`src/rtl/axis_m.sv`:
```
// ---------------------------------------------------------------------------
// axis_m : AXI4-Stream packet source.
//
// A single-cycle request on newd captures din as a seed. The block then emits
// BURST_LEN beats (seed, seed+1, ... modulo 2^DATA_WIDTH) on the master port
// and marks the final beat with tlast. Requests that arrive while a packet is
// being sent are dropped. At least one idle cycle follows every packet.
//
// Ports
//   m_axis_aclk    in   1           clock, rising edge
//   m_axis_aresetn in   1           asynchronous reset, active low
//   newd           in   1           start request, sampled only when idle
//   din            in   DATA_WIDTH  packet seed, captured together with newd
//   m_axis_tdata   out  DATA_WIDTH  stream data
//   m_axis_tvalid  out  1           beat valid
//   m_axis_tready  in   1           sink ready
//   m_axis_tlast   out  1           final beat of the packet
// ---------------------------------------------------------------------------
module axis_m #(
  parameter int unsigned DATA_WIDTH = 8,
  parameter int unsigned BURST_LEN  = 4
) (
  input  logic                  m_axis_aclk,
  input  logic                  m_axis_aresetn,
  input  logic                  newd,
  input  logic [DATA_WIDTH-1:0] din,
  output logic [DATA_WIDTH-1:0] m_axis_tdata,
  output logic                  m_axis_tvalid,
  input  logic                  m_axis_tready,
  output logic                  m_axis_tlast
);

  localparam int unsigned BEAT_W = (BURST_LEN <= 1) ? 1 : $clog2(BURST_LEN);
  localparam logic [BEAT_W-1:0] LAST_BEAT = BEAT_W'(BURST_LEN - 1);

  typedef enum logic [0:0] {
    IDLE = 1'b0,
    SEND = 1'b1
  } state_t;

  state_t                  state_q,  state_d;
  logic [BEAT_W-1:0]       beat_q,   beat_d;
  logic [DATA_WIDTH-1:0]   seed_q,   seed_d;
  logic [DATA_WIDTH-1:0]   tdata_q,  tdata_d;
  logic                    tvalid_q, tvalid_d;
  logic                    tlast_q,  tlast_d;
  logic [BEAT_W-1:0]       beat_nxt;

  // Beat payload: seed plus beat index, carry out of the top bit discarded.
  function automatic logic [DATA_WIDTH-1:0] beat_data(
    input logic [DATA_WIDTH-1:0] seed,
    input logic [BEAT_W-1:0]     beat
  );
    return seed + DATA_WIDTH'(beat);
  endfunction

  // Only evaluated while beat_q < LAST_BEAT, so it cannot overflow.
  assign beat_nxt = beat_q + BEAT_W'(1);

  // Next-state and next-output logic. The outputs are computed one cycle
  // ahead and registered, so tvalid never depends combinationally on tready.
  always_comb begin
    state_d  = state_q;
    beat_d   = beat_q;
    seed_d   = seed_q;
    tdata_d  = tdata_q;
    tvalid_d = tvalid_q;
    tlast_d  = tlast_q;

    unique case (state_q)
      IDLE: begin
        tdata_d  = '0;
        tvalid_d = 1'b0;
        tlast_d  = 1'b0;
        if (newd) begin
          state_d  = SEND;
          seed_d   = din;
          beat_d   = '0;
          tdata_d  = din;
          tvalid_d = 1'b1;
          tlast_d  = (LAST_BEAT == '0);
        end
      end

      SEND: begin
        // Without a handshake every output holds (AXIS stability).
        if (tvalid_q && m_axis_tready) begin
          if (beat_q == LAST_BEAT) begin
            // Final beat accepted: the cycle after is always idle, even if
            // newd is already high, which gives the mandatory packet gap.
            state_d  = IDLE;
            beat_d   = '0;
            tdata_d  = '0;
            tvalid_d = 1'b0;
            tlast_d  = 1'b0;
          end else begin
            beat_d   = beat_nxt;
            tdata_d  = beat_data(seed_q, beat_nxt);
            tvalid_d = 1'b1;
            tlast_d  = (beat_nxt == LAST_BEAT);
          end
        end
      end

      default: begin
        state_d  = IDLE;
        beat_d   = '0;
        tdata_d  = '0;
        tvalid_d = 1'b0;
        tlast_d  = 1'b0;
      end
    endcase
  end

  // State, counter, seed and output registers. Everything clears
  // asynchronously so the port drops to zero as soon as reset asserts.
  always_ff @(posedge m_axis_aclk or negedge m_axis_aresetn) begin
    if (!m_axis_aresetn) begin
      state_q  <= IDLE;
      beat_q   <= '0;
      seed_q   <= '0;
      tdata_q  <= '0;
      tvalid_q <= 1'b0;
      tlast_q  <= 1'b0;
    end else begin
      state_q  <= state_d;
      beat_q   <= beat_d;
      seed_q   <= seed_d;
      tdata_q  <= tdata_d;
      tvalid_q <= tvalid_d;
      tlast_q  <= tlast_d;
    end
  end

  assign m_axis_tdata  = tdata_q;
  assign m_axis_tvalid = tvalid_q;
  assign m_axis_tlast  = tlast_q;

endmodule

```
`config.mk`:
```
export PLATFORM = asap7
export DESIGN_NAME = axis_m
export DESIGN_NICKNAME = d
export VERILOG_FILES = /design/src/rtl/axis_m.sv
export SDC_FILE = /design/constraint.sdc
export NUM_CORES = 1
export LEC_CHECK = 0
export BUFFER_PORTS_ARGS = -buffer_cell BUFx2_ASAP7_75t_R
export CORE_ASPECT_RATIO = 0.6
export CORE_MARGIN = 0.75
export CORE_UTILIZATION = 30
export CORNER = TC
export DETAILED_ROUTE_END_ITERATION = 12
export PLACE_DENSITY_LB_ADDON = 0.1
export SYNTH_ARGS = -nofsm -noshare
export SYNTH_HDL_FRONTEND = slang
export SYNTH_SLANG_ARGS = --single-unit
```
`constraint.sdc`:
```
# times in ps, capacitances in fF
create_clock -name m_axis_aclk -period 421 [get_ports m_axis_aclk]
set_clock_uncertainty 5 [all_clocks]
set_input_delay 42.1 -clock m_axis_aclk [delete_from_list [all_inputs] [get_ports m_axis_aclk]]
set_output_delay 42.1 -clock m_axis_aclk [all_outputs]
set_load 2 [all_outputs]
```
==> reports/qor.txt, run 1 <==
=============================================================================
Global-route wire length before repair .........................       536 µm
R2R depth ......................................................            6
Initial core utilization .......................................       30.66%
Synthesized-area fraction occupied by and/or/nand/nor cells ....       17.63%
Area growth syn-to-layout ......................................       21.20%
Pwr per Cell Area .............................................. 16450 nW/µm²
RSZ-0062 raised after global routing ...........................        false
Worst Min Path Start ...........................................       din[7]
Post-detailed-placement cell area ..............................    19.81 µm²
Via count normalized by instance count .........................        6.050
Crit. End Element ..............................................     register
Count of endpoints failing hold in the final timing report .....            0
Full die area ..................................................    81.06 µm²
Die extent in y ................................................     7.280 µm
Number of resized instances in the post-cts repair step ........            0
Wire length per cell ...........................................     1.685 µm
CP max FO ......................................................            7
Number of instances in the synthesized netlist .................          116
Cell area after layout .........................................    20.25 µm²
Global-route total usage across every layer ....................       5.454%
Termination of the worst setup path ............................ m_axis_tdata[6]
Maximum operating frequency ....................................     2971 MHz
Count of standard-cell rows ....................................           21
Number of top-level design ports ...............................           22
Number of nets with antenna violations after routing ...........            0
H-tree levels ..................................................            1
Portion of the post-synthesis area used by sequential elements .       47.64%
Residual DRC count .............................................            0
Yosys synthesis warning count ..................................            1
Tightest Pin Transition ........................................     115.4 ps
Number of global-route vias before repair ......................         1092
Number of vias after detailed routing ..........................         1210
Leakage ........................................................     12.23 nW
Commonest cells after routing, fill and taps aside ............. BUFx2_ASAP7_75t_R (27), DFFASRHQNx1_ASAP7_75t_R (21), TIEHIx1_ASAP7_75t_R (21)
Core region area ...............................................    54.50 µm²
Largest net degree at the start of global routing ..............           22
Antenna cells ..................................................            0
Data required time at the worst endpoint .......................       465 ps
Synth Cell Area ................................................    16.71 µm²
FFs w/ async S/R, synth ........................................       100.0%
Setup slack of the worst register-to-register path .............        84 ps
Most common flop cell mapped by yosys .......................... DFFASRHQNx1_ASAP7_75t_R
Number of clock sinks ..........................................           21
Startpoint of the most critical register-to-register path ......    beat_q[0]
Post-synthesis cell type count .................................           33
Net count, final ...............................................          172
Most common library cell in the layout ignoring fill and taps .. BUFx2_ASAP7_75t_R
Post-route clock period utilization ............................       79.95%
Number of DRC markers in iteration 0 ...........................           43
Post-synthesis adder-cell area fraction ........................       1.222%
Maximum buffer depth of the clock tree .........................            2
Number of inserted filler cells in the final layout ............          297
Final setup viols ..............................................            0
Number of placed instances, taps included ......................          194
Main combinational cell family by area after synthesis ......... compound AO/OA/AOI/OAI gates
Layout cell share with drive strength beyond 1 .................       33.54%
Worst voltage drop across the vdd grid .........................      4292 µV
Pins Over Slew Limit ...........................................            0
Clock buffer count from CTS ....................................            3
Drt first pass iters ...........................................            3
Capturing point of the worst reg2reg path ...................... m_axis_tdata[6]
Cell Count, Final, Fillers Out .................................          200
Status ......................................................... finished, final reports clean
Path class of the lowest-slack min-delay path ..................    in -> reg
Remaining max-slew budget at the tightest pin ..................       63.94%
Area fraction in compound gates after synthesis ................       21.90%
Final weighted congestion in routability-driven placement ......       0.5178
Startpoint type of the worst setup path ........................     register
Clock period minus worst slack .................................     336.6 ps
Total setup buffers inserted after CTS .........................            0
Synth Area per Inst ............................................   0.1440 µm²
Port bufs ......................................................           21
CTS tree .......................................................        built
Worst skew pair latency ........................................        48 ps
Hpwl dp ........................................................     242.5 µm
Overflow after GRT .............................................            0
Chip Width .....................................................     11.13 µm
Signal arrival time at the worst endpoint ......................       381 ps
Clock-pin slew on the worst setup and hold paths ...............        38 ps
Flop and latch count out of synthesis ..........................           21
Total length of routed wires ...................................       337 µm
Post-synthesis xor/xnor area fraction ..........................       2.967%
Max-cap violation count ........................................            0
Setup TNS after final layout ...................................         0 ps
Buffer cell driving the clock tree root ........................ BUFx2_ASAP7_75t_R
Setup CP Type ..................................................   reg -> reg
Critical Path Start ............................................    beat_q[0]
=============================================================================
==> final cells by class <==
cell class,count,area (µm²),area share [%]
Sequential cell,21,7.961,39.31
Inverter,18,0.8748,4.320
Tie cell,21,0.9185,4.536
Clock buffer,4,0.2916,1.440
Timing Repair Buffer,23,1.677,8.279
Tap cell,42,1.225,6.048
Multi-Input combinational cell,71,7.305,36.07
==> critical path, cell delays in order, from the launching register on <==
cell                     delay (ps)
DFFASRHQNx1_ASAP7_75t_R          86
XNOR2x2_ASAP7_75t_R              47
FAx1_ASAP7_75t_R                 61
INVx3_ASAP7_75t_R                19
OR5x1_ASAP7_75t_R                59
OA211x2_ASAP7_75t_R              37
AO21x2_ASAP7_75t_R               24
==> Yosys cell counts (2+ instances only) <==
library cell	count	share of area [%]
AO21x1_ASAP7_75t_R	14	7.3
AND2x2_ASAP7_75t_R	3	1.6
NOR2x1_ASAP7_75t_R	7	3.7
OA21x2_ASAP7_75t_R	10	6.1
INVx1_ASAP7_75t_R	15	3.9
BUFx3_ASAP7_75t_R	3	1.6
AO32x1_ASAP7_75t_R	4	2.8
AO221x1_ASAP7_75t_R	2	1.7
DFFASRHQNx1_ASAP7_75t_R	21	48
XNOR2x2_ASAP7_75t_R	2	1.9
NAND2x1_ASAP7_75t_R	8	4.2
AND3x1_ASAP7_75t_R	6	3.1
==> routing by layer <==
layer,track usage [%],routed length (µm),share of wire [%]
M3,9.996,150,45
M4,2.647,32,9.5
M5,1.165,8,2.4
M2,12.98,146,43
M7,0,0,0
M6,0,0,0
==> through the flow <==
step	util (%)	setup WS [ps]	hold slack [ps]	power [W]
3_3_place_gp	36.36	90.23	55.50	0.0003078
6_report	37.16	84.40	4.369	0.0003331
4_1_cts	37.03	83.68	2.812	0.0003346
2_1_floorplan	-	100.5	15.94	0.0002789
3_5_place_dp	36.36	85.02	55.89	0.0003072
5_1_grt	37.16	74.99	0.7226	0.0003480
==> how the worst min path moves through the flow <==
stage          slack (ps)  cells past startpoint       endpoint
2_1_floorplan          16                      0      beat_q[0]
3_3_place_gp           55                      1  m_axis_tvalid
3_5_place_dp           56                      1        state_q
4_1_cts                 3                      2      seed_q[2]
5_1_grt               0.7                      2      seed_q[1]
6_report                4                      2      seed_q[7]
==> sequential cells by signal, indices dropped and copies added (netlist names) <==
name / count
beat_q: 2
m_axis_tdata: 8
m_axis_tlast: 1
m_axis_tvalid: 1
seed_q: 8
state_q: 1
==> where the power goes <==
part / total [W] / internal (W) / switching (W) / leakage, nW
combinational: 0.000176 / 0.0000941 / 0.0000821 / 8.25
sequential: 0.000129 / 0.0000999 / 0.0000289 / 3.70
clock: 0.0000280 / 0.00000972 / 0.0000183 / 0.273
==> logic make-up after synthesis <==
group,after synthesis
adders and majority gates,1
AOI/OAI and AO/OA,35
xor gates and xnor gates,3
other,1
DFF,21
buffers and inverters,23
and+or+nand+nor,32
==> what timing repair did <==
action | 4_1_cts | 5_1_grt
endpoints found under the hold margin | 21 | 1
hold buffers | 1 | 1
setup endpoints to repair | 0 | 0
No activity file was read; power rests on OpenSTA's default activity.
==> inputs of run 2 (changes only) <==
Clock period 421 ps to 340 ps, I/O delays scaled along.
==> run 2 against run 1 <==
  * Worst setup slack lost 42 ps
  * Critical path depth is the same
  * Largest power group unchanged
  * Global-route usage is essentially flat
  * Worst hold slack lost 2.0 ps
  * Sequential share of layout area shrank 1.1 points
  * Via count shrank 0.58%
  * Critical path type unchanged
  * Clock power grew 59%
  * Register-to-register slack lost 42 ps
==> reports/qor.txt, run 2 (synthesis gave the netlist of run 1 again) <==
============================================================================
Antenna cells .................................................            0   unchanged
Largest net degree at the start of global routing .............           22   unchanged
Total setup buffers inserted after CTS ........................            0   unchanged
Pwr per Cell Area ............................................. 20580 nW/µm²   +25%
Initial core utilization ......................................       30.66%   unchanged
Final setup viols .............................................            0   unchanged
Most common library cell in the layout ignoring fill and taps . BUFx2_ASAP7_75t_R
Hpwl dp .......................................................     241.2 µm   -0.54%
Number of nets with antenna violations after routing ..........            0   unchanged
Int Pwr .......................................................  0.0002677 W   +31%
Buffer cell driving the clock tree root ....................... BUFx2_ASAP7_75t_R
Path class of the lowest-slack min-delay path .................  in -> async
Net count, final ..............................................          178   +3.5%
Net switching power ...........................................  0.0001613 W   +25%
Clock buffer count from CTS ...................................            3   unchanged
Clock period minus worst slack ................................     297.9 ps   -38.68 ps
Setup TNS after final layout ..................................         0 ps   unchanged
Chip Width ....................................................     11.13 µm   unchanged
Number of resized instances in the post-cts repair step .......            0   unchanged
Number of vias after detailed routing .........................         1203   -0.58%
Crit. End Element .............................................     register
Count of standard-cell rows ...................................           21   unchanged
Overflow after GRT ............................................            0   unchanged
Max-cap violation count .......................................            0   unchanged
Residual DRC count ............................................            0   unchanged
Startpoint type of the worst setup path .......................     register
Switching share of power ......................................       37.60%   -1.2 points
Post-layout worst setup margin ................................     42.08 ps   -42.32 ps
H-tree levels .................................................            1   unchanged
RSZ-0062 raised after global routing ..........................        false
CTS tree ......................................................        built
Number of inserted filler cells in the final layout ...........          301   +1.3%
Number of global-route vias before repair .....................         1111   +1.7%
Commonest cells after routing, fill and taps aside ............ BUFx2_ASAP7_75t_R (30), DFFASRHQNx1_ASAP7_75t_R (21), TIEHIx1_ASAP7_75t_R (21)
Status ........................................................ finished, final reports clean
Port bufs .....................................................           21   unchanged
Worst voltage drop across the vdd grid ........................      6085 µV   +42%
Global-route wire length before repair ........................       538 µm   +0.37%
Number of DRC markers in iteration 0 ..........................           44   +2.3%
Combined flip-flop and latch cell area ........................    7.961 µm²   unchanged
Final weighted congestion in routability-driven placement .....       0.5278   +1.9%
Wire length per cell ..........................................     1.626 µm   -3.5%
Pins Over Slew Limit ..........................................            0   unchanged
Core region area ..............................................    54.50 µm²   unchanged
Number of top-level design ports ..............................           22   unchanged
Leakage .......................................................     12.96 nW   +6.0%
Via count normalized by instance count ........................        5.840   -3.5%
Maximum operating frequency ...................................     3357 MHz   +13%
Tightest Pin Transition .......................................     98.97 ps   -16.42 ps
CP max FO .....................................................            4   -3
Drt first pass iters ..........................................            3   unchanged
Remaining max-slew budget at the tightest pin .................       69.07%   +5.1 points
Util after Layout .............................................       38.26%   +1.1 points
Setup CP Type .................................................   reg -> reg
Global-route total usage across every layer ...................       5.475%   +0.021 points
Area growth syn-to-layout .....................................       24.78%
Signal arrival time at the worst endpoint .....................       341 ps   -40 ps
Number of clock sinks .........................................           21   unchanged
Clock power frac ..............................................        10.4%   +2.0 points
Post-route clock period utilization ...........................       87.62%   +7.7 points
Count of endpoints failing hold in the final timing report ....            0   unchanged
Worst skew pair latency .......................................        48 ps   about the same
Fraction of power consumed by sequential logic ................        36.4%   -2.3 points
Maximum buffer depth of the clock tree ........................            2   unchanged
Clock-pin slew on the worst setup and hold paths ..............        36 ps   -2 ps
Total length of routed wires ..................................       335 µm   -0.59%
Data required time at the worst endpoint ......................       383 ps   -82 ps
Area used by multi-input combinational logic ..................    7.305 µm²   unchanged
Full die area .................................................    81.06 µm²   unchanged
Combinational power share .....................................        53.2%   +0.3 points
Post-placement setup slack ....................................     44.33 ps   -40.69 ps
Die extent in y ...............................................     7.280 µm   unchanged
Layout cell share with drive strength beyond 1 ................       35.98%   +2.4 points
============================================================================
-- run 2: final timing paths --
kind                                  from               to  slack (ps)  cells past startpoint
min in group m_axis_aclk            din[0]        seed_q[0]           8                      3
max reg2reg                      beat_q[1]  m_axis_tdata[6]          42                      6
max                              beat_q[1]  m_axis_tdata[6]          42                      6
min reg2reg                m_axis_tdata[4]  m_axis_tdata[4]          63                      2
min                         m_axis_aresetn          state_q           2                      2
max in group asynchronous   m_axis_aresetn  m_axis_tdata[5]         302                      2
-- run 2: area by class of cell --
cell class              count  area share, %
clock buffers               4          2.028
tie cells                  21          4.406
well taps                  42          5.874
inverters                  18          4.196
repair buffers             29          10.28
multi-input cells          71          35.03
flip-flops and latches     21          38.18
-- run 2: metal layers --
metal | GRT usage, % | routed length [µm]
M7 | 0 | 0
M2 | 14.07 | 154
M4 | 2.248 | 32
M3 | 9.545 | 139
M6 | 0 | 0
M5 | 1.054 | 8
-- run 2: stage by stage --
| step | cell area, µm² | hold slack [ps] | cells | total power, W |
|---|---|---|---|---|
| after floorplan | 17.58 | 7.837 | 136 | 0.0003454 |
| after global placement | 19.99 | 47.51 | 196 | 0.0003883 |
| after detailed placement | 19.99 | 47.72 | 196 | 0.0003873 |
| after CTS | 20.85 | 2.737 | 206 | 0.0004325 |
| after global routing | 20.85 | 3.006 | 206 | 0.0004492 |
| final | 20.85 | 2.405 | 206 | 0.0004290 |
-- run 2: worst max-delay path: stages, from the launching register on --
cell and delay [ps]:
DFFASRHQNx1_ASAP7_75t_R 75, XNOR2x2_ASAP7_75t_R 45, FAx1_ASAP7_75t_R 39, INVx3_ASAP7_75t_R 16
OR5x1_ASAP7_75t_R 58, OA211x2_ASAP7_75t_R 37, AO21x2_ASAP7_75t_R 24
-- run 2: what timing repair did --
action,in CTS,in global routing
endpoints found under the setup margin,0,0
hold endpoints to repair,26,0
hold buffers,6,0
-- run 2: power by group through the flow --
stage	logic (W)	registers, W	clock network [W]
floorplan	0.000193	0.000152	0
global placement	0.000228	0.000160	0
detailed placement	0.000228	0.000159	0
CTS	0.000230	0.000157	0.0000462
global route	0.000242	0.000159	0.0000485
finish	0.000228	0.000156	0.0000446
==> inputs of run 3 (changes only) <==
Settings changed: ABC_AREA from default to 1.
==> run 3 against run 2 <==
  * Sequential share of layout area decreased by 0.24 points
  * Routed wire length shrank 1.8%
  * Fmax down 2.0%
  * Sequential power is 70% lower
  * Critical path type unchanged
==> reports/qor.txt, run 3 <==
=============================================================================
Status ......................................................... finished, final reports clean
Top-count cell post-synth ...................................... DFFASRHQNx1_ASAP7_75t_R
Number of instances in the synthesized netlist .................          120   +3.4%
Number of DRC markers in iteration 0 ...........................           29   -34%
Share of the synthesized area in the top cell type .............       47.19%   -0.45 points
Top cell types by occurrence after synthesis ................... DFFASRHQNx1_ASAP7_75t_R (21), INVx1_ASAP7_75t_R (19), AO21x1_ASAP7_75t_R (13)
Final weighted congestion in routability-driven placement ......       0.5461   +3.5%
Commonest cells after routing, fill and taps aside ............. BUFx2_ASAP7_75t_R (28), DFFASRHQNx1_ASAP7_75t_R (21), TIEHIx1_ASAP7_75t_R (21)
Most common library cell in the layout ignoring fill and taps .. BUFx2_ASAP7_75t_R
Synth Cell Area ................................................    16.87 µm²   +0.96%
Worst voltage drop across the vdd grid .........................      1796 µV   -70%
Clock period minus worst slack .................................     304.0 ps   +6.091 ps
Clock-pin slew on the worst setup and hold paths ...............        35 ps   about the same
Antenna cells ..................................................            0   unchanged
Util after Layout ..............................................       38.28%   about the same
Pins Over Slew Limit ...........................................            0   unchanged
WL M2 ..........................................................       157 µm   +1.9%
Drt first pass iters ...........................................            3   unchanged
Wire length per cell ...........................................     1.567 µm   -3.7%
Signal arrival time at the worst endpoint ......................       332 ps   -9 ps
Total setup buffers inserted after CTS .........................            0   unchanged
Area growth syn-to-layout ......................................       24.37%
Port bufs ......................................................           21   unchanged
M3 WL post-DR ..................................................       137 µm   -1.4%
Final setup viols ..............................................            0   unchanged
Overflow after GRT .............................................            0   unchanged
Number of vias after detailed routing ..........................         1175   -2.3%
Synth area leaders ............................................. DFFASRHQNx1_ASAP7_75t_R (47%), AO21x1_ASAP7_75t_R (6.7%), NOR2x1_ASAP7_75t_R (5.7%), AOI21x1_ASAP7_75t_R (5.5%), INVx1_ASAP7_75t_R (4.9%)
Most common flop cell mapped by yosys .......................... DFFASRHQNx1_ASAP7_75t_R
Crit. End Element ..............................................     register
Maximum operating frequency ....................................     3289 MHz   -2.0%
Worst skew pair latency ........................................        48 ps   about the same
Routed length on M4 ............................................        30 µm   -6.3%
Layout cell share with drive strength beyond 1 .................       30.36%   -5.6 points
Count of standard-cell rows ....................................           21   unchanged
Yosys synthesis warning count ..................................            1   unchanged
Post-synthesis cell type count .................................           28   -15%
Most frequent CP cell .......................................... NAND2x1_ASAP7_75t_R
Pwr per Cell Area ..............................................  4212 nW/µm²   -80%
Post-detailed-placement cell area ..............................    20.47 µm²   +2.4%
Number of clock sinks ..........................................           21   unchanged
Hpwl dp ........................................................     253.7 µm   +5.2%
Maximum buffer depth of the clock tree .........................            2   unchanged
Post-placement setup slack .....................................     37.66 ps   -6.672 ps
Number of top-level design ports ...............................           22   unchanged
Initial core utilization .......................................       30.78%   +0.12 points
Global-route total usage across every layer ....................       5.492%   +0.017 points
Slowest CP cell ................................................ DFFASRHQNx1_ASAP7_75t_R
Chain of cells forming the critical path ....................... XNOR2x2 > FAx1 > INVx2 > NOR3x1 > NAND2x1 > NOR2x1 > NAND2x1 > NAND2x1 > AOI21x1
Via count normalized by instance count .........................        5.595   -4.2%
Cell area after layout .........................................    20.98 µm²   +0.63%
Data required time at the worst endpoint .......................       368 ps   -15 ps
Setup TNS after final layout ...................................         0 ps   unchanged
CP max FO ......................................................            6   +2
Remaining max-slew budget at the tightest pin ..................       70.08%   +1.0 points
Number of global-route vias before repair ......................         1127   +1.4%
Portion of the post-synthesis area used by sequential elements .       47.19%   -0.45 points
Tightest Pin Transition ........................................     95.74 ps   -3.231 ps
Number of nets with antenna violations after routing ...........            0   unchanged
Maximum cell stage delay along the critical path ...............        89 ps   +14 ps
Clock buffer count from CTS ....................................            3   unchanged
Core region area ...............................................    54.81 µm²   +0.56%
Path class of the lowest-slack min-delay path ..................  in -> async
RSZ-0062 raised after global routing ...........................        false
Total length of routed wires ...................................       329 µm   -1.8%
Max-cap violation count ........................................            0   unchanged
Net count, final ...............................................          182   +2.2%
Largest net degree at the start of global routing ..............           22   unchanged
Global-route wire length before repair .........................       550 µm   +2.2%
Synth Area per Inst ............................................   0.1406 µm²   -2.4%
Count of endpoints failing hold in the final timing report .....            0   unchanged
H-tree levels ..................................................            1   unchanged
Chip Width .....................................................     11.18 µm   +0.41%
Leakage ........................................................     18.04 nW   +39%
Full die area ..................................................    81.70 µm²   +0.80%
Post-route clock period utilization ............................       89.42%   +1.8 points
Area leader, netlist ........................................... DFFASRHQNx1_ASAP7_75t_R
FFs w/ async S/R, synth ........................................       100.0%   unchanged
Buffer cell driving the clock tree root ........................ BUFx2_ASAP7_75t_R
Pwr Total ...................................................... 0.00008837 W   -79%
Setup CP Type ..................................................   reg -> reg
Flop and latch count out of synthesis ..........................           21   unchanged
Post-layout worst setup margin .................................     35.98 ps   -6.091 ps
Residual DRC count .............................................            0   unchanged
Startpoint type of the worst setup path ........................     register
CTS tree .......................................................        built
Die extent in y ................................................     7.308 µm   +0.38%
=============================================================================
run 3: cell types whose count changed in the layout (fill, tap and decap cells not counted), sizes merged, moves of 3 or more:
cell / previous run / this run
NOR2: 7 / 12
OA21: 10 / 2
AO32: 4 / 1
INV: 18 / 24
AND2: 3 / 8
AOI21: 0 / 8
BUF: 33 / 30
NAND2: 8 / 5
run 3: path summary, 6_finish.rpt:
check	startpoint	endpoint	slack, ps	cells after the start
setup / recovery	beat_q[0]	m_axis_tdata[7]	36	9
hold / removal	m_axis_aresetn	m_axis_tdata[3]	3	2
setup reg to reg	beat_q[0]	m_axis_tdata[7]	36	9
hold reg to reg	m_axis_tdata[3]	m_axis_tdata[3]	52	1
max in group asynchronous	m_axis_aresetn	seed_q[3]	301	2
min in group m_axis_aclk	din[0]	seed_q[0]	10	3
run 3: cell families (layout without fill, tap and decap cells):
family          Yosys count  after routing  share of synthesized area, %
buf+inv                  26             54                         8.816
compound gates           30             30                         18.76
flops                    21             21                         47.19
fa+ha+maj                 1              1                         1.210
simple gates             39             39                         21.87
other cells               1             21                        0.2593
xor+xnor                  2              2                         1.901
run 3: worst max-delay path: cells and delay by family (launching register included):
family | cells | cell delay [ps]
flip-flops | 1 | 89
XOR/XNOR | 1 | 43
buffers and inverters | 1 | 18
AND/OR/NAND/NOR | 5 | 98
AO/OA/AOI/OAI | 1 | 12
adder cells (fa/ha/maj) | 1 | 23
run 3: metrics by stage:
step                      hold slack [ps]  instances
after detailed placement            47.25        203
after global placement              47.09        203
final                               2.681        210
after CTS                           2.837        210
after floorplan                     7.837        140
after global routing                3.637        210
run 3: routing by layer:
metal  share of wire [%]  global-route usage (%)  vias to the layer above
M4                   9.1                   2.697                       10
M2                    48                   13.69                      650
M3                    42                   9.706                       61
M1                     -                       -                      454
M5                  0.91                  0.8269                        0
M7                     0                       0                        -
M6                     0                       0                        0
run 3: final cells by class:
class	instances	area [µm²]
well taps	42	1.225
tie cells	21	0.9185
clock buffers	4	0.2916
fillers	306	33.83
flip-flops and latches	21	7.961
multi-input cells	72	7.377
repair buffers	26	1.983
inverters	24	1.225
run 3: report_power, final:
group | leakage, nW | switching, W | internal [W]
clock | 0.273 | 0.0000223 | 0.0000120
combinational | 14.3 | 0.00000438 | 0.00000212
sequential | 3.48 | 0 | 0.0000475
total | 18.0 | 0.0000267 | 0.0000616
run 3: repair_timing:
action                                  4_1_cts  5_1_grt
endpoints found under the setup margin        0        0
gates resized for setup                       0        0
hold endpoints to repair                     24        0
hold buffers                                  3        0
